File: config.mk
export PLATFORM = asap7
export DESIGN_NAME = seg_display_arbiter
export DESIGN_NICKNAME = d
export VERILOG_FILES = /design/src/rtl/seg_arb_pkg.sv /design/src/rtl/seg_display_arbiter_rr_pick.sv /design/src/rtl/seg_display_arbiter.sv
export SDC_FILE = /design/constraint.sdc
export NUM_CORES = 1
export LEC_CHECK = 0
export BUFFER_PORTS_ARGS = -buffer_cell BUFx2_ASAP7_75t_R
export CAP_MARGIN = 10
export CORE_MARGIN = 2
export CORE_UTILIZATION = 52
export CORNER = TC
export DETAILED_ROUTE_END_ITERATION = 12
export HOLD_SLACK_MARGIN = 10.0
export PLACE_DENSITY = 0.81
export SYNTH_ARGS = -nofsm -noshare
export SYNTH_HDL_FRONTEND = slang
export SYNTH_SLANG_ARGS = --single-unit
export TNS_END_PERCENT = 5
File: constraint.sdc
# times in ps, capacitances in fF
create_clock -name clk_100M -period 450 [get_ports clk_100M]
set_input_delay 67.5 -clock clk_100M [delete_from_list [all_inputs] [get_ports clk_100M]]
set_output_delay 67.5 -clock clk_100M [all_outputs]
set_load 2 [all_outputs]
File: src/rtl/seg_arb_pkg.sv
// Shared definitions for the seven-segment display arbiter.
//   state_e              : arbiter FSM state (IDLE / SHOW)
//   DEFAULT_DWELL_CYCLES : default minimum grant length (1 s at 100 MHz)
//   BLANK_MASK           : digit-enable value that blanks every digit
package seg_arb_pkg;

  typedef enum logic {
    IDLE = 1'b0,
    SHOW = 1'b1
  } state_e;

  localparam int unsigned DEFAULT_DWELL_CYCLES = 100000000;
  localparam logic [7:0]  BLANK_MASK           = 8'h00;

endpackage

File: src/rtl/seg_display_arbiter_rr_pick.sv
// Combinational round-robin picker.
//   req      : request vector
//   excl_en  : when high, the requester at last_ptr is not eligible
//   last_ptr : index of the most recent grant; scanning starts at last_ptr+1
//   gnt_oh   : one-hot winner (all-zero when none)
//   gnt_idx  : index of the winner
//   valid    : a winner exists
module rr_pick #(
  parameter int unsigned N_REQ = 4,
  parameter int unsigned PTR_W = 2
) (
  input  logic [N_REQ-1:0] req,
  input  logic             excl_en,
  input  logic [PTR_W-1:0] last_ptr,
  output logic [N_REQ-1:0] gnt_oh,
  output logic [PTR_W-1:0] gnt_idx,
  output logic             valid
);

  logic [N_REQ-1:0] eligible;
  int unsigned      base;
  int unsigned      idx;
  logic [PTR_W-1:0] idx_p;

  always_comb begin
    gnt_oh   = '0;
    gnt_idx  = '0;
    valid    = 1'b0;
    idx      = 0;
    idx_p    = '0;
    eligible = req;
    if (excl_en) begin
      eligible[last_ptr] = 1'b0;
    end
    base = {{(32-PTR_W){1'b0}}, last_ptr};
    // last_ptr itself is visited last, so it only wins when nobody else asks
    for (int unsigned i = 1; i <= N_REQ; i++) begin
      idx   = (base + i) % N_REQ;
      idx_p = PTR_W'(idx);
      if (!valid && eligible[idx_p]) begin
        valid   = 1'b1;
        gnt_idx = idx_p;
      end
    end
    if (valid) begin
      gnt_oh[gnt_idx] = 1'b1;
    end
  end

endmodule

File: src/rtl/seg_display_arbiter.sv
// Round-robin arbiter sharing one 8-digit seven-segment driver between
// N_REQ requesters, with a minimum dwell per grant and an owner lock.
//   clk_100M : system clock
//   rst_n    : asynchronous active-low reset
//   req      : per-requester level request
//   data     : requester i value in [32i+31:32i]
//   mask     : requester i digit enables in [8i+7:8i]
//   lock     : keep current owner past dwell expiry
//   gnt      : registered one-hot grant (zero when idle)
//   disp_in  : registered value to the display driver
//   disp_en  : registered digit enables (0 blanks)
//   busy     : |gnt
module seg_display_arbiter
  import seg_arb_pkg::*;
#(
  parameter int unsigned N_REQ        = 4,
  parameter int unsigned DWELL_CYCLES = DEFAULT_DWELL_CYCLES,
  parameter int unsigned CNT_W        = 27
) (
  input  logic                  clk_100M,
  input  logic                  rst_n,
  input  logic [N_REQ-1:0]      req,
  input  logic [32*N_REQ-1:0]   data,
  input  logic [8*N_REQ-1:0]    mask,
  input  logic                  lock,
  output logic [N_REQ-1:0]      gnt,
  output logic [31:0]           disp_in,
  output logic [7:0]            disp_en,
  output logic                  busy
);

  localparam int unsigned      PTR_W    = (N_REQ > 1) ? $clog2(N_REQ) : 1;
  localparam logic [PTR_W-1:0] PTR_INIT = PTR_W'(N_REQ - 1);
  localparam logic [CNT_W-1:0] CNT_LAST = CNT_W'(DWELL_CYCLES - 1);

  state_e           state_q, state_d;
  logic [PTR_W-1:0] ptr_q, ptr_d;
  logic [CNT_W-1:0] cnt_q, cnt_d;
  logic [N_REQ-1:0] gnt_q, gnt_d;
  logic [31:0]      disp_in_q, disp_in_d;
  logic [7:0]       disp_en_q, disp_en_d;

  logic [N_REQ-1:0] pick_oh;
  logic [PTR_W-1:0] pick_idx;
  logic             pick_vld;
  logic             excl_en;

  logic [31:0]      data_arr [N_REQ];
  logic [7:0]       mask_arr [N_REQ];

  for (genvar g = 0; g < N_REQ; g++) begin : g_unpack
    assign data_arr[g] = data[32*g +: 32];
    assign mask_arr[g] = mask[8*g +: 8];
  end

  // While showing, the owner is never a re-arbitration candidate; if nobody
  // else is pending the picker reports no winner and the owner is kept.
  assign excl_en = (state_q == SHOW);

  rr_pick #(
    .N_REQ (N_REQ),
    .PTR_W (PTR_W)
  ) u_rr_pick (
    .req      (req),
    .excl_en  (excl_en),
    .last_ptr (ptr_q),
    .gnt_oh   (pick_oh),
    .gnt_idx  (pick_idx),
    .valid    (pick_vld)
  );

  always_comb begin
    state_d   = state_q;
    ptr_d     = ptr_q;
    cnt_d     = cnt_q;
    gnt_d     = gnt_q;
    disp_in_d = disp_in_q;
    disp_en_d = disp_en_q;

    case (state_q)
      IDLE: begin
        gnt_d     = '0;
        disp_en_d = BLANK_MASK;
        if (pick_vld) begin
          state_d = SHOW;
          ptr_d   = pick_idx;
          gnt_d   = pick_oh;
          cnt_d   = '0;
        end
      end
      SHOW: begin
        if (!req[ptr_q]) begin
          // owner drop beats dwell and lock
          cnt_d = '0;
          if (pick_vld) begin
            ptr_d = pick_idx;
            gnt_d = pick_oh;
          end else begin
            state_d   = IDLE;
            gnt_d     = '0;
            disp_en_d = BLANK_MASK;
          end
        end else if (cnt_q == CNT_LAST) begin
          // locked: counter stays saturated so the switch fires on unlock
          if (!lock) begin
            cnt_d = '0;
            if (pick_vld) begin
              ptr_d = pick_idx;
              gnt_d = pick_oh;
            end
          end
        end else begin
          cnt_d = cnt_q + 1'b1;
        end
      end
      default: state_d = IDLE;
    endcase

    if (state_d == SHOW) begin
      disp_in_d = data_arr[ptr_d];
      disp_en_d = mask_arr[ptr_d];
    end
  end

  always_ff @(posedge clk_100M or negedge rst_n) begin
    if (!rst_n) begin
      state_q   <= IDLE;
      ptr_q     <= PTR_INIT;
      cnt_q     <= '0;
      gnt_q     <= '0;
      disp_in_q <= '0;
      disp_en_q <= BLANK_MASK;
    end else begin
      state_q   <= state_d;
      ptr_q     <= ptr_d;
      cnt_q     <= cnt_d;
      gnt_q     <= gnt_d;
      disp_in_q <= disp_in_d;
      disp_en_q <= disp_en_d;
    end
  end

  assign gnt     = gnt_q;
  assign disp_in = disp_in_q;
  assign disp_en = disp_en_q;
  assign busy    = |gnt_q;

endmodule
File: asap7_excerpts/config.mk
# Excerpt of asap7/config.mk
# A value set with ?= is a default, which the design's own settings replace.
export DONT_USE_CELLS          = *x1p*_ASAP7* *xp*_ASAP7*
export DONT_USE_CELLS          += SDF* ICG*
export IO_PLACER_H             ?= M4
export IO_PLACER_V             ?= M5
export MIN_ROUTING_LAYER       ?= M2
export MIN_CLK_ROUTING_LAYER   ?= M4
export MAX_ROUTING_LAYER       ?= M7
File: asap7_excerpts/tech.lef
# Excerpt of asap7/lef/asap7_tech_1x_201209.lef
LAYER M1
  TYPE ROUTING ;
  DIRECTION VERTICAL ;
  PITCH 0.036 ;
  WIDTH 0.018 ;
END M1
LAYER M2
  TYPE ROUTING ;
  DIRECTION HORIZONTAL ;
  WIDTH 0.018 ;
  PITCH 0.045 0.036 ;
END M2
LAYER M3
  TYPE ROUTING ;
  DIRECTION VERTICAL ;
  PITCH 0.036 ;
  WIDTH 0.018 ;
END M3
LAYER M4
  TYPE ROUTING ;
  DIRECTION HORIZONTAL ;
  PITCH 0.048 ;
  WIDTH 0.024 ;
END M4
LAYER M5
  TYPE ROUTING ;
  DIRECTION VERTICAL ;
  PITCH 0.048 ;
  WIDTH 0.024 ;
END M5
LAYER M6
  TYPE ROUTING ;
  DIRECTION HORIZONTAL ;
  PITCH 0.064 ;
  WIDTH 0.032 ;
END M6
LAYER M7
  TYPE ROUTING ;
  DIRECTION VERTICAL ;
  PITCH 0.064 ;
  WIDTH 0.032 ;
  TYPE ROUTING ;
  DIRECTION VERTICAL ;
END M7
# Excerpt of asap7/lef/asap7sc7p5t_28_R_1x_220121a.lef
SITE asap7sc7p5t
  CLASS CORE ;
  SIZE 0.054 BY 0.270 ;
END asap7sc7p5t
File: asap7_excerpts/setRC.tcl
# Excerpt of asap7/setRC.tcl
# Resistance in kohm and capacitance in fF, per um of wire. Final timing uses extracted values instead.
set_layer_rc -layer M2 -resistance 4.62311E-02 -capacitance 1.84542E-01
set_layer_rc -layer M3 -resistance 3.63251E-02 -capacitance 1.53955E-01
set_layer_rc -layer M4 -resistance 2.03083E-02 -capacitance 1.89434E-01
set_layer_rc -layer M5 -resistance 1.93005E-02 -capacitance 1.71593E-01
set_layer_rc -layer M6 -resistance 1.18619E-02 -capacitance 1.76146E-01
set_layer_rc -layer M7 -resistance 1.25311E-02 -capacitance 1.47030E-01
set_wire_rc -signal -resistance 3.23151E-02 -capacitance 1.73323E-01
set_wire_rc -clock -resistance 5.13971E-02 -capacitance 1.44549E-01
File: asap7_excerpts/cells.lib
/* Excerpt of the cell library that the flow read, with its values unchanged. It holds, for a
   selection of cell families, the type with the most total area after synthesis of the first run.
   Some cells of the worst setup path after synthesis of the first run are included. Delay tables
   are given for some arcs of that path. Further tables are examples, with their first few index
   points only. Units and nominal conditions, the same in each file, are given once. Everything else
   is left out. */
/* asap7/lib/NLDM/asap7sc7p5t_AO_RVT_TT_nldm_211120.lib.gz */
library (asap7sc7p5t_AO_RVT_TT_nldm_211120) {
  delay_model : table_lookup;
  capacitive_load_unit (1,ff);
  leakage_power_unit : "1pW";
  time_unit : "1ps";
  voltage_unit : "1V";
  nom_temperature : 25;
  nom_voltage : 0.7;
  operating_conditions (PVT_0P7V_25C) {
    process : 1;
    temperature : 25;
    voltage : 0.7;
  }
  lu_table_template (delay_template_7x7_x1) {
    variable_1 : input_net_transition;
    variable_2 : total_output_net_capacitance;
  }
  cell (AOI211x1_ASAP7_75t_R) {
    area : 0.17496;
    pin (Y) {
      direction : output;
      function : "(!A1 * !B * !C) + (!A2 * !B * !C)";
      max_capacitance : 46.08;
      timing () {
        related_pin : "A2";
        timing_sense : negative_unate;
        timing_type : combinational;
        cell_fall (delay_template_7x7_x1) {
          index_1 ("5, 10, 20, 40, 80, 160, 320");
          index_2 ("0.72, 1.44, 2.88, 5.76, 11.52, 23.04, 46.08");
          values ( \
            "14.7871, 19.052, 27.4202, 43.9233, 76.7217, 142.139, 272.87", \
            "16.3811, 20.6297, 28.9657, 45.4955, 78.2914, 143.686, 274.422", \
            "19.4833, 23.7347, 32.1728, 48.5665, 81.4881, 146.805, 277.43", \
            "25.1845, 30.3451, 38.8025, 55.4117, 88.0605, 153.301, 283.954", \
            "33.5238, 40.0553, 50.7297, 68.9828, 101.605, 167.002, 297.316", \
            "44.9018, 53.3038, 67.5966, 91.6459, 128.98, 193.675, 324.518", \
            "61.1453, 72.1256, 91.0619, 122.07, 171.999, 248.48, 379.254" \
          );
        }
      }
    }
    pin (A1) {
      direction : input;
      capacitance : 0.821352;
      rise_capacitance : 0.813361;
      fall_capacitance : 0.821352;
    }
    pin (A2) {
      direction : input;
      capacitance : 0.905058;
      rise_capacitance : 0.889274;
      fall_capacitance : 0.905058;
    }
    pin (B) {
      direction : input;
      capacitance : 0.880672;
      rise_capacitance : 0.866963;
      fall_capacitance : 0.880672;
    }
    pin (C) {
      direction : input;
      capacitance : 0.96419;
      rise_capacitance : 0.96419;
      fall_capacitance : 0.96351;
    }
  }
  cell (AOI221x1_ASAP7_75t_R) {
    area : 0.20412;
    leakage_power () {
      value : 109.734;
    }
    pin (Y) {
      direction : output;
      function : "(!A1 * !B1 * !C) + (!A1 * !B2 * !C) + (!A2 * !B1 * !C) + (!A2 * !B2 * !C)";
      max_capacitance : 46.08;
    }
    pin (A1) {
      direction : input;
      capacitance : 0.882277;
      rise_capacitance : 0.86557;
      fall_capacitance : 0.882277;
    }
    pin (A2) {
      direction : input;
      capacitance : 0.835462;
      rise_capacitance : 0.826787;
      fall_capacitance : 0.835462;
    }
    pin (B1) {
      direction : input;
      capacitance : 0.88196;
      rise_capacitance : 0.869518;
      fall_capacitance : 0.88196;
    }
    pin (B2) {
      direction : input;
      capacitance : 0.841105;
      rise_capacitance : 0.8349;
      fall_capacitance : 0.841105;
    }
    pin (C) {
      direction : input;
      capacitance : 0.869254;
      rise_capacitance : 0.869254;
      fall_capacitance : 0.868518;
    }
  }
}
/* asap7/lib/NLDM/asap7sc7p5t_SEQ_RVT_TT_nldm_220123.lib */
library (asap7sc7p5t_SEQ_RVT_TT_nldm_220123) {
  power_lut_template (passive_power_template_7x1) {
    variable_1 : input_transition_time;
  }
  cell (DFFASRHQNx1_ASAP7_75t_R) {
    area : 0.37908;
    leakage_power () {
      value : 288.555;
    }
    pin (QN) {
      direction : output;
      function : "IQN";
      max_capacitance : 46.08;
    }
    pin (CLK) {
      direction : input;
      capacitance : 0.462899;
      rise_capacitance : 0.462899;
      fall_capacitance : 0.461096;
      internal_power () {
        when : "(!D * !RESETN * !SETN * !QN)";
        rise_power (passive_power_template_7x1) {
          index_1 ("5, 10");
          values ( \
            "0.267014, 0.264108" \
          );
        }
      }
    }
    pin (D) {
      direction : input;
      capacitance : 0.561679;
      rise_capacitance : 0.561679;
      fall_capacitance : 0.558755;
    }
    pin (RESETN) {
      direction : input;
      capacitance : 0.73979;
      rise_capacitance : 0.73979;
      fall_capacitance : 0.737324;
    }
    pin (SETN) {
      direction : input;
      capacitance : 1.07945;
      rise_capacitance : 1.07724;
      fall_capacitance : 1.07945;
    }
    ff (IQN,IQNN) {
      clear : "!SETN";
      clocked_on : "CLK";
      next_state : "!D";
      preset : "!RESETN";
    }
  }
}
/* asap7/lib/NLDM/asap7sc7p5t_SIMPLE_RVT_TT_nldm_211120.lib.gz */
library (asap7sc7p5t_SIMPLE_RVT_TT_nldm_211120) {
  lu_table_template (delay_template_7x7_x1) {
    variable_1 : input_net_transition;
    variable_2 : total_output_net_capacitance;
  }
  cell (AND3x1_ASAP7_75t_R) {
    area : 0.08748;
    leakage_power () {
      value : 100.76;
    }
    pin (Y) {
      direction : output;
      function : "(A * B * C)";
      max_capacitance : 46.08;
    }
    pin (A) {
      direction : input;
      capacitance : 0.589755;
      rise_capacitance : 0.589102;
      fall_capacitance : 0.589755;
    }
    pin (B) {
      direction : input;
      capacitance : 0.553015;
      rise_capacitance : 0.553015;
      fall_capacitance : 0.541101;
    }
    pin (C) {
      direction : input;
      capacitance : 0.55229;
      rise_capacitance : 0.55229;
      fall_capacitance : 0.539277;
    }
  }
  cell (OR3x1_ASAP7_75t_R) {
    area : 0.08748;
    pin (Y) {
      direction : output;
      function : "(A) + (B) + (C)";
      max_capacitance : 46.08;
      timing () {
        related_pin : "B";
        timing_sense : positive_unate;
        timing_type : combinational;
        cell_fall (delay_template_7x7_x1) {
          index_1 ("5, 10, 20, 40, 80, 160, 320");
          index_2 ("0.72, 1.44, 2.88, 5.76, 11.52, 23.04, 46.08");
          values ( \
            "27.4302, 31.0292, 36.947, 47.2419, 66.3424, 103.807, 178.462", \
            "28.5706, 32.1562, 38.094, 48.3869, 67.5059, 104.964, 179.622", \
            "30.9661, 34.5532, 40.4876, 50.7821, 69.9154, 107.366, 182.025", \
            "35.4464, 39.0772, 45.0603, 55.3883, 74.5117, 111.955, 186.613", \
            "42.1911, 46.0072, 52.2006, 62.8343, 82.1971, 119.682, 194.327", \
            "52.2049, 56.285, 62.7755, 73.5906, 93.0974, 131.046, 205.641", \
            "67.7803, 72.1708, 79.2073, 90.3937, 110.074, 147.822, 223.104" \
          );
        }
      }
    }
    pin (A) {
      direction : input;
      capacitance : 0.591509;
      rise_capacitance : 0.591509;
      fall_capacitance : 0.589412;
    }
    pin (B) {
      direction : input;
      capacitance : 0.553062;
      rise_capacitance : 0.541743;
      fall_capacitance : 0.553062;
    }
    pin (C) {
      direction : input;
      capacitance : 0.553348;
      rise_capacitance : 0.540973;
      fall_capacitance : 0.553348;
    }
  }
}
## Word-level counts from Yosys, hierarchy flattened

Index checks and enable logic that the tools add are counted.

- $lt $le $gt $ge: 9
- Muxes and demuxes: 52
- Shift operators: 0
- Equal/unequal tests: 8
- Multipliers: 0
- Divide/modulo/power cells: 0
- Add/subtract/negate cells: 5
- Reduce and logical (&&, ||, !) cells: 12
- Bitwise gates (word level): 4

Operators by type and width:

| cell | count |
|---|---|
| $mux W27 | 4 |
| $bmux W32 S2 | 1 |
| $mux W32 | 2 |
| $pmux W27 S2 | 1 |
| $mux W8 | 5 |
| $add A27 B1 Y27 const B | 1 |
| $eq A27 B27 Y1 const B | 1 |
| $mux W4 | 6 |
| $lt A2 B3 Y1 const B | 6 |
| $bmux W8 S2 | 1 |
| $mux W2 | 8 |
| $pmux W8 S2 | 1 |
| $mux W1 | 13 |
| $ne A3 B3 Y1 const B | 4 |
| $bmux W1 S2 | 5 |
| $pmux W4 S2 | 1 |
| $logic_and A1 B1 Y1 | 5 |
| $add A2 B1 Y2 const B | 2 |
| $add A2 B2 Y2 const B | 2 |
| $and A4 B4 Y4 | 1 |
| $demux W1 S2 | 2 |
| $ge A2 B1 Y1 const B | 2 |
| $ne A4 B4 Y1 const B | 1 |
| $not A4 Y4 | 1 |
| 11 further kinds | 14 |

- Bits in registers: 74
- Bits in writable memories: 0
- Output and inout bits: 45
- Logic and storage cells: 96
- Input bits: 167
- Bits in read-only memories: 0
- Latch bits: 0
- Memories: 0

## Logic depth before layout (Yosys ltp)

Gate-level depths: netlist of the first run.

- Depth in word-level cells: 29
- Gate-level depth with buffers: 11
- Gate-level depth less buffers: 8

## Hierarchy

Synthesis of the first run repeated with hierarchy kept, for this count alone.

- Cells, all modules: 588
- Area total of the unflattened synthesis: 82.144 um^2

By module, submodules not included:

| module | cells an instance | sequential area each (um^2) | area each (um^2) | times used |
|---|---|---|---|---|
| seg_display_arbiter | 544 | 28.052 | 77.755 | 1 |
| rr_pick | 44 | 0.000 | 4.389 | 1 |

## Least setup slack after synthesis of the first run

Ideal clock, no wire load.

- Path type: input to register
- From: input port req[3]
- To: register disp_in_q[24] (netlist: disp_in[24])
- Arrival: 362.8 ps
- Library setup time: 28.4 ps
- Slack: 58.8 ps
- Cell stages on the path: 10
- Cell sequence: BUFx2 AOI211x1 OR3x1 OR2x2 NAND2x1 AO221x1 BUFx2 BUFx3 AOI211x1 AOI221x1

- Cells in the longest elaborated chain, start to end: 23
- Elaborated cells between the ends (all ways): 38
- Classes of those cells: mux: 30; bitwise: 2; reduce/logical: 6

Ends and longest elaborated chain:

| element | line | RTL |
|---|---|---|
| start, declared | seg_display_arbiter.sv:22 | `input logic [N_REQ-1:0] req,` |
| $and A4 B4 Y4 (no line) | -- |  |
| $mux W4 | seg_display_arbiter_rr_pick.sv:32 | `if (excl_en) begin` |
| $bmux W1 S2 | seg_display_arbiter_rr_pick.sv:40 | `if (!valid && eligible[idx_p]) begin` |
| $mux W1 (not written as such) | seg_display_arbiter_rr_pick.sv:40 |  |
| $mux W1 | seg_display_arbiter_rr_pick.sv:40 |  |
| $logic_not A1 Y1 | seg_display_arbiter_rr_pick.sv:40 |  |
| $logic_and A1 B1 Y1 | seg_display_arbiter_rr_pick.sv:40 |  |
| $mux W1 | seg_display_arbiter_rr_pick.sv:40 |  |
| (+6 left out) | -- |  |
| $mux W2 | seg_display_arbiter.sv:84, seg_display_arbiter.sv:95, seg_display_arbiter.sv:107 |  |
| $mux W2 | seg_display_arbiter.sv:105 | `if (!lock) begin` |
| $mux W2 | seg_display_arbiter.sv:103 | `end else if (cnt_q == CNT_LAST) begin` |
| $mux W2 | seg_display_arbiter.sv:92 | `if (!req[ptr_q]) begin` |
| $pmux W2 S2 | seg_display_arbiter.sv:80 | `case (state_q)` |
| $not A2 Y3 (not written as such) | seg_display_arbiter.sv:120 | `disp_in_d = data_arr[ptr_d];` |
| $bmux W32 S2 | seg_display_arbiter.sv:120 |  |
| $mux W32 (not written as such) (2 in a row) | seg_display_arbiter.sv:120 |  |
| end signal, assigned | seg_display_arbiter.sv:138 | `disp_in_q <= disp_in_d;` |
| end, declared | seg_display_arbiter.sv:40 | `logic [31:0] disp_in_q, disp_in_d;` |

Several ways; a longest one is shown, not always the timed one. The select of a mux whose other input is x is not followed.
A chain may end at the register's enable or synchronous reset.

## Final worst setup path of the first run

- From: register ptr_q[1]
- To: register disp_in_q[8] (netlist: disp_in[8])

- Cells in the longest elaborated chain, start to end: 28
- Elaborated cells between the ends (all ways): 48
- Classes of those cells: add/sub: 4; order compare: 2; mux: 32; bitwise: 3; reduce/logical: 7

Ends and longest elaborated chain:

| element | line | RTL |
|---|---|---|
| start, declared | seg_display_arbiter.sv:37 | `logic [PTR_W-1:0] ptr_q, ptr_d;` |
| start signal, assigned | seg_display_arbiter.sv:135 | `ptr_q <= ptr_d;` |
| $lt A2 B3 Y1 (not written as such) / $ge A2 B1 Y1 (equally long branches) | seg_display_arbiter_rr_pick.sv:33 | `eligible[last_ptr] = 1'b0;` |
| $logic_and A1 B1 Y1 (not written as such) | seg_display_arbiter_rr_pick.sv:33 |  |
| $mux W1 (not written as such) | seg_display_arbiter_rr_pick.sv:33 |  |
| $demux W1 S2 | seg_display_arbiter_rr_pick.sv:33 |  |
| $not A4 Y4 (no line) | -- |  |
| $and A4 B4 Y4 (no line) | -- |  |
| $mux W4 | seg_display_arbiter_rr_pick.sv:32 |  |
| $bmux W1 S2 | seg_display_arbiter_rr_pick.sv:40 |  |
| (+11 left out) | -- |  |
| $mux W2 | seg_display_arbiter.sv:84, seg_display_arbiter.sv:95, seg_display_arbiter.sv:107 |  |
| $mux W2 | seg_display_arbiter.sv:105 |  |
| $mux W2 | seg_display_arbiter.sv:103 |  |
| $mux W2 | seg_display_arbiter.sv:92 |  |
| $pmux W2 S2 | seg_display_arbiter.sv:80 |  |
| $not A2 Y3 (not written as such) | seg_display_arbiter.sv:120 |  |
| $bmux W32 S2 | seg_display_arbiter.sv:120 |  |
| $mux W32 (not written as such) (2 in a row) | seg_display_arbiter.sv:120 |  |

Several ways; a longest one is shown, not always the timed one. The select of a mux whose other input is x is not followed.

## Use of the excerpt's cells after synthesis of the first run

Instances and area:

| library cell | count | area of all instances (um^2) |
|---|---|---|
| DFFASRHQNx1 | 74 | 28.052 |
| AND3x1 | 101 | 8.835 |
| AOI221x1 | 32 | 6.532 |
| AOI211x1 | 34 | 5.949 |
| OR3x1 | 18 | 1.575 |
| other types (32) | 276 | 25.121 |
| all cells | 535 | 76.064 |

## Worst setup path after synthesis of the first run, arc by arc

Ideal clock, no wire load.

- Path type: input to register
- Arrival at the input port: 67.5 ps

Arc by arc:

| library cell | arc | transitions | input transition (ps) | load (fF) | arc delay (ps) |
|---|---|---|---|---|---|
| BUFx2 | A->Y | rise->rise | 0.0 | 6.40 | 26.0 |
| AOI211x1 | A2->Y | rise->fall | 31.7 | 3.66 | 40.5 |
| OR3x1 | B->Y | fall->fall | 58.2 | 4.11 | 52.8 |
| OR2x2 | A->Y | fall->fall | 34.8 | 2.63 | 33.6 |
| NAND2x1 | A->Y | fall->rise | 15.6 | 3.08 | 23.8 |
| AO221x1 | B1->Y | rise->rise | 34.3 | 0.53 | 30.7 |
| BUFx2 | A->Y | rise->rise | 12.1 | 3.62 | 24.5 |
| BUFx3 | A->Y | rise->rise | 19.9 | 8.67 | 30.9 |
| AOI211x1 | B->Y | rise->fall | 29.4 | 0.87 | 15.8 |
| AOI221x1 | C->Y | fall->rise | 23.9 | 0.56 | 16.8 |

- Arrival: 362.8 ps
- Required time: 421.6 ps
- Slack: 58.8 ps

==> summary.md, run 1 <==
| Metric | Value |
|---|---|
| Footprint of the multi-input gates | `between 40 and 50 um2` |
| Static leakage | `a little over 60 nW` |
| TritonCTS Buffers | `9` |
| Placer congestion estimate | `0.607` |
| Clock buffer depth | `2` |
| Later-pin clock latency in the skew report | `64 ps` |
| Layout cell share with drive strength beyond 1 | `0.352` |
| Mean instance size in the synthesized netlist | `0.142 um2` |
| Setup violators final | `0` |
| Distinct cell type count of the synthesized netlist | `37` |
| Total of fill cells in the finished design | `731` |
| Growth of design area from synthesis to finish | `27.4%` |
| Wire length reported by the detailed router | `approximately 2.2 mm` |
| Max capacitance violation total | `0` |
| Final total negative setup slack | `0 ps` |
| Slowest cell on the critical path | `DFFASRHQNx1` |
| Standard-cell rows | `44` |
| Maximum clock rate | `2.26 GHz` |
| Remaining DRCs | `0` |
| DIE AREA | `259 um2` |
| CTS Root Buffer Type | `BUFx4` |
| Slew margin rel. | `0.488` |
| Count of antenna diodes in the layout | `0` |
| Shortest period the worst path allows | `between 400 and 500 ps` |
| Fin crit share | `0.984` |
| Kind of critical path | `reg2reg` |
| Largest area contributor in the synthesized netlist | `DFFASRHQNx1` |
| Post-Synthesis Cells | `535` |
| Area share of and/or/nand/nor cells after synthesis | `0.227` |
| Req. time, crit path | `493 ps` |
| Clock sink count | `74` |
| Post-Route Skew | `4.79 ps` |
| Global-route wire length before repair | `3.38 mm` |
| XOR/XNOR share of the synthesized area | `0.0105` |
| Tot GR Track Use | `0.101` |
| Actual transition at the worst max-transition pin | `164 ps` |
| Part of the Yosys area used for sequential elements | `0.369` |
| Hold_buf cts | `0` |
| Vertical extent of the die | `between 15 and 20 um` |
| Worst hold slack | `19.5 ps` |
| Combinational family with the most area after synthesis | `compound AO/OA/AOI/OAI gates` |
| Worst path arrival time | `485 ps` |
| Avg WL per Cell | `2.49 um` |
| Most used flip-flop cell after synthesis | `DFFASRHQNx1` |
| Delay of the slowest critical-path stage | `79 ps` |
| Critical path cell sequence | `BUFx3, NAND2x1, OA211x2, OR3x1, OR2x2, AO21x2, NAND2x2, BUFx10, AOI211x1, AOI221x1` |
| Number of global-route vias before repair | `approximately 6,200` |
| Final-stage net count | `roughly 970` |
| Kind of end point of the critical path | `register` |
| Overflow left after global routing | `0` |
| RSZ-0062 raised after global routing | `no` |
| Final HPWL DP | `1.76 mm` |
| Fraction of registers with async set/reset | `1.00` |
| Hold crit path type | `in2async` |
| Clock transition at the registers of the reported paths | `23 ps` |
| Detail Route Antenna Nets | `0` |
| Warnings from Yosys | `1` |
| Adder and majority gate portion of the synthesized area | `0` |
| Number of cells after detailed placement | `slightly below 900` |
| FF+latch area | `28.1 um2` |
| Compound-gate portion of the synthesized area | `0.304` |
| Max Slew Vio Count | `0` |
| Count of placed standard cells in the final layout, fillers left out | `about 900` |
| Clock tree from TritonCTS | `built` |
| I/O pin count | `212` |
| Largest net degree at the start of global routing | `54` |
| Pwr dens | `14,700 mW/mm2` |
| Max FO, Critical Path | `53` |
| IR drop worst, VDD | `8.38 mV` |
| Number of H-tree branching levels | `3` |
| Critical Path Source Type | `register` |
| Yosys top cell area share | `0.369` |
| Run status | `completed` |
| Port Buffer Count | `211` |
| Area contributors post-synth | `DFFASRHQNx1, AND3x1, AOI221x1, AOI211x1, AOI21x1` |
| Iteration count of the initial detailed-routing pass | `4` |
| Floorplan die width | `roughly 16 um` |
| Register bit count reported by yosys | `74` |
| Via Count | `approximately 6,700` |
| Starting Density | `0.532` |
| Core outline area | `143 um2` |
| Violation count after the first detailed-route iteration | `188` |
| Synthesized cell area | `76.1 um2` |
| Register-to-register path setup slack | `approximately 7.4 ps` |
| Final number of hold-violating endpoints | `0` |
| Mean number of vias per cell | `about 7.5` |
| CTS resizes | `0` |
where the power goes:
group / leakage (nW) / internal (mW) / switching [mW]
clock: 2.04 / 0.0639 / 0.0643
sequential: 12.2 / 0.277 / 0.0482
combinational: 46.8 / 0.387 / 0.584
total: 61.0 / 0.728 / 0.696
layout by cell type, fill, tap and decap left out, types with 4 or more instances in the layout:
cell	count
OA21x2	4
DFFASRHQNx1	74
AO21x1	23
NOR2x1	10
BUFx2	215
OR2x2	8
TIEHIx1	74
INVx1	63
NAND2x1	14
AOI211x1	34
AOI21x1	35
BUFx6f	5
OR3x1	18
OR4x1	8
AND3x1	101
BUFx4	9
BUFx3	13
AO32x1	4
AO22x2	5
NOR3x1	4
OAI21x1	11
OR5x1	5
AOI221x1	32
AND2x2	8
XOR2x2	4
worst max-delay path: cells and delay by family (launching register included):
kind | cells | cell delay, ps
AO/OA/AOI/OAI | 4 | 141
buffers and inverters | 2 | 64
flip-flops | 1 | 79
AND/OR/NAND/NOR | 4 | 109
area by class of cell:
| cell class | count | area share |
|---|---|---|
| clock inverters | 1 | 0.000752 |
| repair buffers | 230 | 0.180 |
| well taps | 88 | 0.0265 |
| inverters | 63 | 0.0284 |
| multi-input cells | 350 | 0.425 |
| clock buffers | 15 | 0.0167 |
| flip-flops and latches | 74 | 0.289 |
| tie cells | 74 | 0.0334 |
metal layers:
layer	routed length [um]	GRT usage	vias up
M2	772	0.218	3557
M5	179	0.0490	2
M3	1020	0.189	592
M7	0	0	-
M4	260	0.0416	138
M1	-	-	2412
M6	0	0	0
logic make-up after synthesis:
group | count (synthesis)
simple gates | 185
compound gates | 160
buf+inv | 110
flops | 74
xor+xnor | 5
other cells | 1
per-stage QoR:
step,instance area [um2],setup slack (ps),total power [mW],utilization
3_3_place_gp,95.0,34.0,1.27,0.664
5_1_grt,96.9,2.05,1.48,0.677
4_1_cts,96.7,21.3,1.42,0.676
3_5_place_dp,95.0,23.2,1.29,0.664
2_1_floorplan,79.3,58.8,1.14,-
6_report,96.9,7.38,1.42,0.677
sequential cells by signal, indices dropped and copies added (netlist names):
name	count
disp_in	32
excl_en	1
cnt_q	27
gnt	4
disp_en	8
ptr_q	2
final timing paths:
path	startpoint	end	cells after the start
worst max register to register	ptr_q[1]	disp_in[8]	10
worst max-delay path	ptr_q[1]	disp_in[8]	10
max in group asynchronous	rst_n	disp_in[31]	2
worst min register to register	gnt[2]	gnt[2]	1
worst min-delay path	rst_n	disp_in[22]	1
min in group clk_100M	data[17]	disp_in[17]	3
cells in the mapped netlist (all sizes together) (2+ instances only):
cell type and number:
AO221 2, OA211 3, OR3 18, AOI21 35
AND3 101, OAI21 11, OA21 4, AND5 4
OR5 5, AOI221 32, OR4 8, BUF 47
AND4 2, INV 63, AO22 8, DFFASRHQN 74
AOI211 34, NOR2 10, AO32 4, OR2 8
NAND2 15, XOR2 4, AO21 24, NOR3 4
AND2 9, OAI22 2
repair_timing:
action                                 4_1_cts  5_1_grt
endpoints found under the hold margin        0        0
setup buffers                                0        3
setup endpoints to repair                    0        8
No activity file was read; power rests on OpenSTA's default activity.
==> run 2: changes to the inputs <==
--- a/config.mk
+++ b/config.mk
@@ -8,12 +8,15 @@
 export BUFFER_PORTS_ARGS = -buffer_cell BUFx2_ASAP7_75t_R
 export CAP_MARGIN = 10
 export CORE_MARGIN = 2
-export CORE_UTILIZATION = 52
+export CORE_UTILIZATION = 53
 export CORNER = TC
+export CTS_CLUSTER_DIAMETER = 15
 export DETAILED_ROUTE_END_ITERATION = 12
 export HOLD_SLACK_MARGIN = 10.0
 export PLACE_DENSITY = 0.81
 export SYNTH_ARGS = -nofsm -noshare
 export SYNTH_HDL_FRONTEND = slang
+export SYNTH_HIERARCHICAL = 1
+export SYNTH_MINIMUM_KEEP_SIZE = 0
 export SYNTH_SLANG_ARGS = --single-unit
 export TNS_END_PERCENT = 5
==> run 2 against run 1 <==
  * Cell area is 13% higher
  * Clock skew hardly changed
  * Routed wire length is 10% higher
  * Die area is 4.5% higher
  * Register-to-register slack worse by 19 ps
  * The run now ends with setup timing unresolved
  * Worst hold slack better by 5.8 ps
  * Clock-buffer cell count is 1 lower
  * Final cell count is 9.7% higher
  * Synthesized cell count is 9.9% higher
  * Non-clock buffer count is 43 higher
  * Via count is 11% higher
  * Area after synthesis is 8.0% higher
==> summary.md, run 2 <==
| Metric | Value |
|---|---|
| Largest net degree at the start of global routing | `81 (+50%)` |
| Remaining DRCs | `0 (unchanged)` |
| Final number of hold-violating endpoints | `0 (unchanged)` |
| Via Count | `7,437 (+11%)` |
| Placement Setup Slack | `-18.1 ps (-41.4 ps)` |
| Internal | `1.10 mW (+51%)` |
| Violations in the final reports | `setup timing` |
| RSZ-0062 raised after global routing | `yes` |
| Final HPWL DP | `1.84 mm (+4.7%)` |
| Run status | `finished, violations left` |
| Later-pin clock latency in the skew report | `65 ps (about the same)` |
| TritonCTS Buffers | `9 (unchanged)` |
| Slew margin rel. | `0.354 (-0.134)` |
| Violation count after the first detailed-route iteration | `183 (-2.7%)` |
| Fraction of registers with async set/reset | `1.00 (unchanged)` |
| Top Usage Layer GRT | `M2` |
| Req. time, crit path | `498 ps (+5 ps)` |
| Warnings from Yosys | `33 (+32)` |
| Footprint of the multi-input gates | `46.1 um2 (+12%)` |
| Hold_buf cts | `0 (unchanged)` |
| Hold_sp | `data[82]` |
| GR Layer Usage M4 | `0.0559 (+0.0143)` |
| Pwr dens | `18,200 mW/mm2 (+24%)` |
| Max capacitance violation total | `0 (unchanged)` |
| Number of global-route vias before repair | `6,910 (+12%)` |
| Clock tree from TritonCTS | `built` |
| Count of cells along the worst hold path | `3` |
| Depth of the worst register-to-register path | `13 (+3)` |
| Most frequent standard cell in the layout excluding fill and tap cells | `BUFx2` |
| Total of fill cells in the finished design | `725 (-0.82%)` |
| Final-stage net count | `1,054 (+8.8%)` |
| DIE AREA | `271 um2 (+4.5%)` |
| Number of H-tree branching levels | `3 (unchanged)` |
| FF+latch area | `28.1 um2 (unchanged)` |
| Post-Route Skew | `4.77 ps (-0.0229 ps)` |
| IR drop worst, VDD | `6.40 mV (-24%)` |
| Mean instance size in the synthesized netlist | `0.140 um2 (-1.7%)` |
| Max Slew Vio Count | `0 (unchanged)` |
| Placer congestion estimate | `0.605 (-0.41%)` |
| Port Buffer Count | `211 (unchanged)` |
| Cell area after layout | `109 um2 (+13%)` |
| Setup violators final | `10 (+10)` |
| Cell with the most instances after synthesis | `AND4x1` |
| Detail Route Antenna Nets | `0 (unchanged)` |
| Library cell appearing most often on the critical path | `OA211x2` |
| Standard-cell rows | `45 (+2.3%)` |
| Global-route wire length before repair | `3.66 mm (+8.2%)` |
| Worst path arrival time | `510 ps (+24 ps)` |
| Maximum clock rate | `2.16 GHz (-4.2%)` |
| Clock buffer depth | `2 (unchanged)` |
| Largest area contributor in the synthesized netlist | `DFFASRHQNx1` |
| Capture instance of the worst register-to-register path | `disp_en[5]` |
| Comb power frac | `0.762 (+0.080)` |
| Critical path cell sequence | `INVx2, OR5x1, OA31x2, OA21x2, AO221x2, NAND2x1, AO221x1, OA211x2, BUFx6f, BUFx16f, AND4x1, AO211x2, OA211x2` |
| Most used flip-flop cell after synthesis | `DFFASRHQNx1` |
| Avg WL per Cell | `2.51 um (+0.66%)` |
| Worst setup margin | `-11.9 ps (-19.3 ps)` |
| Starting Density | `0.547 (+0.0150)` |
| Core outline area | `150 um2 (+5.0%)` |
| M2 GRT Util | `0.223 (+0.00543)` |
| Post-Synthesis Cells | `588 (+9.9%)` |
| Iteration count of the initial detailed-routing pass | `4 (unchanged)` |
| Kind of end point of the critical path | `register` |
| Kind of critical path | `reg2reg` |
| Area of placed instances | `103 um2 (+8.7%)` |
| Clock network fraction of total power | `0.076 (-0.014)` |
| Switching power total | `0.883 mW (+27%)` |
| M3 track demand over resource in global routing | `0.196 (+0.00652)` |
| Tot GR Track Use | `0.106 (+0.00485)` |
| Wire length reported by the detailed router | `2.46 mm (+10%)` |
| Synthesized cell area | `82.1 um2 (+8.0%)` |
| Most numerous cell types in the synthesized netlist | `AND4x1, DFFASRHQNx1, AOI21x1` |
| Clock transition at the registers of the reported paths | `26 ps (+2 ps)` |
| Number of cells after detailed placement | `947 (+8.1%)` |
| Part of the Yosys area used for sequential elements | `0.341 (-0.0273)` |
| Count of placed standard cells in the final layout, fillers left out | `982 (+9.7%)` |
| Top library cells by usage in the layout, fill and taps aside | `BUFx2, AND4x1, DFFASRHQNx1, TIEHIx1, AOI21x1` |
| Worst hold path endpoint | `disp_in[18]` |
| Register share of total power | `0.162 (-0.066)` |
| Layout cell share with drive strength beyond 1 | `0.407 (+0.0550)` |
| CTS Root Buffer Type | `BUFx4` |
| Slowest cell on the critical path | `DFFASRHQNx1` |
| Clock sink count | `74 (unchanged)` |
| Yosys top cell area share | `0.341 (-0.0273)` |
| Max FO, Critical Path | `40 (-25%)` |
| Vertical extent of the die | `16.4 um (+2.2%)` |
| Mean number of vias per cell | `7.57 (+1.2%)` |
| Area contributors post-synth | `DFFASRHQNx1, AND4x1, AOI21x1, AOI221x1, AND3x1` |
| Count of antenna diodes in the layout | `0 (unchanged)` |
| Distinct cell type count of the synthesized netlist | `40 (+8.1%)` |
| Fin crit share | `1.03 (+0.0429)` |
| Startpoint of the most critical register-to-register path | `ptr_q[1]` |
| Register-to-register path setup slack | `-12 ps (-19 ps)` |
| Flip-flop count of the largest register after layout | `32 (unchanged)` |
| Shortest period the worst path allows | `462 ps (+19.3 ps)` |
| Switching portion of total power | `0.446 (-0.0433)` |
| Critical Path Source Type | `register` |
| Hold crit path type | `in2reg` |
| Register bit count reported by yosys | `74 (unchanged)` |
| Floorplan die width | `16.4 um (+2.2%)` |
| Growth of design area from synthesis to finish | `32.8%` |
| Delay of the slowest critical-path stage | `66 ps (-13 ps)` |
| Static leakage | `80.2 nW (+31%)` |
| Actual transition at the worst max-transition pin | `207 ps (+42.8 ps)` |
| Overflow left after global routing | `0 (unchanged)` |
| I/O pin count | `212 (unchanged)` |
==> run 2: changes by cell type in the layout (fill, tap and decap cells not counted), sizes merged, moves of 5 or more <==
cell    delta
AOI21     +31
AND3      -57
BUF       +42
OA211      +9
AND4      +82
AOI211    -33
OR3        -5
AND2      +10
AO211      +8
XOR2       +5
AO22       -7
==> run 2: how the worst max path moves through the flow <==
| stage | start | end | slack, ps | cells after the start |
|---|---|---|---|---|
| 3_5_place_dp | req[2] | disp_en[5] | -18 | 14 |
| 6_report | ptr_q[1] | disp_en[5] | -12 | 13 |
| 2_1_floorplan | ptr_q[0] | cnt_q[23] | -20 | 13 |
| 4_1_cts | ptr_q[1] | disp_en[2] | -4 | 15 |
| 5_1_grt | ptr_q[1] | disp_in[13] | -19 | 17 |
| 3_3_place_gp | req[2] | disp_en[5] | -16 | 14 |
==> run 2: layout make-up <==
cell class	count	share of cell area
clock buffers	14	0.0172
clock inverters	2	0.00147
inverters	61	0.0259
multi-input cells	394	0.422
flip-flops and latches	74	0.257
well taps	90	0.0241
tie cells	74	0.0297
repair buffers	273	0.222
==> run 2: kinds of logic after synthesis <==
logic type	share of synthesized area
other cells	0.000532
simple gates	0.242
xor+xnor	0.0195
flops	0.341
compound gates	0.298
buf+inv	0.0985
==> run 2: through the flow <==
| stage | power (mW) | util | setup TNS, ps | hold slack (ps) |
|---|---|---|---|---|
| 5_1_grt | 2.05 | 0.726 | -538 | 22.7 |
| 2_1_floorplan | 1.42 | - | -449 | 40.8 |
| 6_report | 1.98 | 0.726 | -61.9 | 25.4 |
| 3_5_place_dp | 1.60 | 0.687 | -391 | 73.9 |
| 4_1_cts | 1.93 | 0.720 | -43.0 | 24.7 |
| 3_3_place_gp | 1.58 | 0.687 | -184 | 70.9 |
==> run 2: worst max-delay path: cells and delay by family (launching register included) <==
family,cells,cell delay [ps]
flip-flops,1,66
AND/OR/NAND/NOR,3,97
AO/OA/AOI/OAI,7,206
buffers and inverters,3,65
==> run 2: what timing repair did <==
action,CTS,global route
endpoints found under the setup margin,36,42
resized for setup,15,4
cloned,7,1
setup buffers,8,3
pin swaps,3,10
==> run 2: layer usage <==
| layer | up-vias | wire [um] |
|---|---|---|
| M4 | 114 | 433 |
| M7 | - | 0 |
| M1 | 2723 | - |
| M6 | 0 | 0 |
| M5 | 2 | 187 |
| M3 | 704 | 1100 |
| M2 | 3894 | 743 |
==> run 2: power by group through the flow <==
stage	Sequential (mW)	Clock (mW)	Combinational, mW
detailed placement	0.326	0	1.28
global placement	0.324	0	1.25
CTS	0.321	0.151	1.46
floorplan	0.323	0	1.10
finish	0.322	0.151	1.51
global route	0.325	0.157	1.57
==> run 3: changes to the inputs <==
--- a/config.mk
+++ b/config.mk
@@ -5,15 +5,15 @@
 export SDC_FILE = /design/constraint.sdc
 export NUM_CORES = 1
 export LEC_CHECK = 0
-export BUFFER_PORTS_ARGS = -buffer_cell BUFx2_ASAP7_75t_R
-export CAP_MARGIN = 10
+export CAP_MARGIN = 20
 export CORE_MARGIN = 2
-export CORE_UTILIZATION = 53
+export CORE_UTILIZATION = 60
 export CORNER = TC
 export CTS_CLUSTER_DIAMETER = 15
 export DETAILED_ROUTE_END_ITERATION = 12
+export DONT_BUFFER_PORTS = 1
 export HOLD_SLACK_MARGIN = 10.0
-export PLACE_DENSITY = 0.81
+export PLACE_DENSITY = 0.76
 export SYNTH_ARGS = -nofsm -noshare
 export SYNTH_HDL_FRONTEND = slang
 export SYNTH_HIERARCHICAL = 1
==> run 3 against run 2 <==
  * The run now ends clean
  * Clock power decreased by 11%
  * Register-to-register slack improved by 13 ps
  * Die area decreased by 8.9%
  * Fmax increased by 3.0%
  * Clock skew increased by 0.085 ps
==> summary.md, run 3 (synthesized netlist as in run 2, its figures left out) <==
| Metric | Value |
|---|---|
| Iteration count of the initial detailed-routing pass | `4 (unchanged)` |
| Wire length reported by the detailed router | `2.16 mm (-12%)` |
| Top library cells by usage in the layout, fill and taps aside | `AND4x1, DFFASRHQNx1, TIEHIx1` |
| Layout cell share with drive strength beyond 1 | `0.247 (-0.160)` |
| Depth of the worst register-to-register path | `14 (+1)` |
| Max capacitance violation total | `0 (unchanged)` |
| DIE AREA | `246 um2 (-8.9%)` |
| RSZ-0062 raised after global routing | `yes` |
| Worst setup margin | `1.40 ps (+13.3 ps)` |
| Number of H-tree branching levels | `3 (unchanged)` |
| Flip-flop count of the largest register after layout | `32 (unchanged)` |
| Growth of design area from synthesis to finish | `12.4%` |
| Library cell appearing most often on the critical path | `INVx1` |
| Starting Density | `0.624 (+0.0772)` |
| Detail Route Antenna Nets | `0 (unchanged)` |
| Global-route wire length before repair | `3.25 mm (-11%)` |
| Max FO, Critical Path | `42 (+5.0%)` |
| Placement Setup Slack | `-3.76 ps (+14.4 ps)` |
| Count of antenna diodes in the layout | `0 (unchanged)` |
| Critical path cell sequence | `INVx2, OR5x1, OA31x2, OA21x2, OAI22x1, INVx1, INVx1, NAND2x1, AO221x1, OA211x2, NAND3x2, BUFx24, AOI21x1, AOI221x1` |
| Clock transition at the registers of the reported paths | `25 ps (about the same)` |
| Run status | `completed` |
| Post-Route Skew | `4.86 ps (+0.0847 ps)` |
| Count of placed standard cells in the final layout, fillers left out | `784 (-20%)` |
| Delay of the slowest critical-path stage | `66 ps (about the same)` |
| Maximum clock rate | `2.23 GHz (+3.0%)` |
| Violation count after the first detailed-route iteration | `194 (+6.0%)` |
| Final HPWL DP | `1.63 mm (-11%)` |
| Register-to-register path setup slack | `1 ps (+13 ps)` |
| TritonCTS Buffers | `9 (unchanged)` |
| Clock tree from TritonCTS | `built` |
| Tot GR Track Use | `0.102 (-0.00395)` |
| Most frequent standard cell in the layout excluding fill and tap cells | `AND4x1` |
| Vertical extent of the die | `15.7 um (-4.6%)` |
| Port Buffer Count | `0 (-100%)` |
| Clock sink count | `74 (unchanged)` |
| Fin crit share | `0.997 (-0.0296)` |
| Avg WL per Cell | `2.76 um (+10%)` |
| Worst path arrival time | `494 ps (-16 ps)` |
| Largest net degree at the start of global routing | `75 (-7.4%)` |
| Overflow left after global routing | `0 (unchanged)` |
| Critical Path Source Type | `register` |
| Kind of end point of the critical path | `register` |
| Standard-cell rows | `42 (-6.7%)` |
| Wire length on M4 | `373 um (-14%)` |
| Slowest cell on the critical path | `DFFASRHQNx1` |
| Later-pin clock latency in the skew report | `64 ps (about the same)` |
| Setup violators final | `0 (-10)` |
| Number of cells after detailed placement | `728 (-23%)` |
| Hold crit path type | `in2reg` |
| Total power consumption of the routed design | `1.67 mW (-16%)` |
| CTS Root Buffer Type | `BUFx4` |
| Kind of critical path | `reg2reg` |
| Remaining DRCs | `0 (unchanged)` |
| Max Slew Vio Count | `0 (unchanged)` |
| Actual transition at the worst max-transition pin | `128 ps (-78.4 ps)` |
| Shortest period the worst path allows | `449 ps (-13.3 ps)` |
| Req. time, crit path | `495 ps (-2 ps)` |
| Number of global-route vias before repair | `5,921 (-14%)` |
| Final core utilization | `0.702 (-0.0245)` |
| Final-stage net count | `862 (-18%)` |
| I/O pin count | `212 (unchanged)` |
| Post-route M2 wirelength | `619 um (-17%)` |
| Final number of hold-violating endpoints | `0 (unchanged)` |
| Pwr dens | `18,000 mW/mm2 (-0.69%)` |
| Floorplan die width | `15.7 um (-4.6%)` |
| Core outline area | `132 um2 (-12%)` |
| Mean number of vias per cell | `8.35 (+10%)` |
| Static leakage | `62.0 nW (-23%)` |
| Count of cells along the worst hold path | `2 (-1)` |
| Clock buffer depth | `2 (unchanged)` |
| Total M3 wirelength after detailed routing | `998 um (-9.2%)` |
| Via Count | `6,548 (-12%)` |
| Final total negative setup slack | `0 ps (+61.9 ps)` |
| Placer congestion estimate | `0.618 (+2.3%)` |
| Slew margin rel. | `0.599 (+0.245)` |
| IR drop worst, VDD | `10.5 mV (+64%)` |
-- run 3: changes by cell type in the layout (fill, tap and decap cells not counted), moves of 2 or more --
cell / delta
BUFx6f: -7
BUFx10: -4
BUFx2: -175
BUFx12f: -2
BUFx16f: -4
BUFx3: -3
-- run 3: worst paths after layout --
kind                            from          end
max                         ptr_q[1]  disp_in[30]
min                         data[26]  disp_in[26]
max reg2reg                 ptr_q[1]  disp_in[30]
min reg2reg                cnt_q[24]    cnt_q[24]
max in group asynchronous      rst_n     ptr_q[0]
min in group asynchronous      rst_n       gnt[3]
-- run 3: per-layer routing --
layer,global-route usage,part of all wire
M3,0.192,0.46
M5,0.0477,0.079
M4,0.0728,0.17
M2,0.192,0.29
M7,0,0
M6,0,0
-- run 3: timing repair --
item,CTS,global route
setup endpoints to repair,36,41
gates cloned,1,1
hold endpoints to repair,92,14
setup buffers,0,3
pin swaps,0,6
hold buffers,22,13
-- run 3: stage by stage --
stage                     hold WS (ps)  cell area, um2
after global routing              10.1            92.4
after CTS                         10.0            90.7
final                             10.5            92.4
after global placement            48.1            87.0
after detailed placement          48.4            87.0
after floorplan                   40.8            85.8
-- run 3: cell type report --
| class | instances | area, um2 |
|---|---|---|
| clock buffers | 13 | 1.55 |
| flip-flops and latches | 74 | 28.1 |
| inverters | 61 | 2.83 |
| repair buffers | 80 | 7.77 |
| clock inverters | 3 | 0.248 |
| multi-input cells | 395 | 46.2 |
| well taps | 84 | 2.45 |
| fillers | 656 | 39.3 |
| tie cells | 74 | 3.24 |
-- run 3: power breakdown --
part	internal, mW	leakage [nW]	switching, mW	total, mW
Clock	0.0653	2.21	0.0699	0.135
Sequential	0.284	12.3	0.0395	0.323
Combinational	0.508	47.5	0.700	1.21
Total	0.857	62.0	0.809	1.67
-- run 3: worst max-delay path: cells and delay by family (launching register included) --
kind / cells / cell delay [ps]
buffers and inverters: 4 / 76
AND/OR/NAND/NOR: 3 / 88
AO/OA/AOI/OAI: 7 / 181
flip-flops: 1 / 66
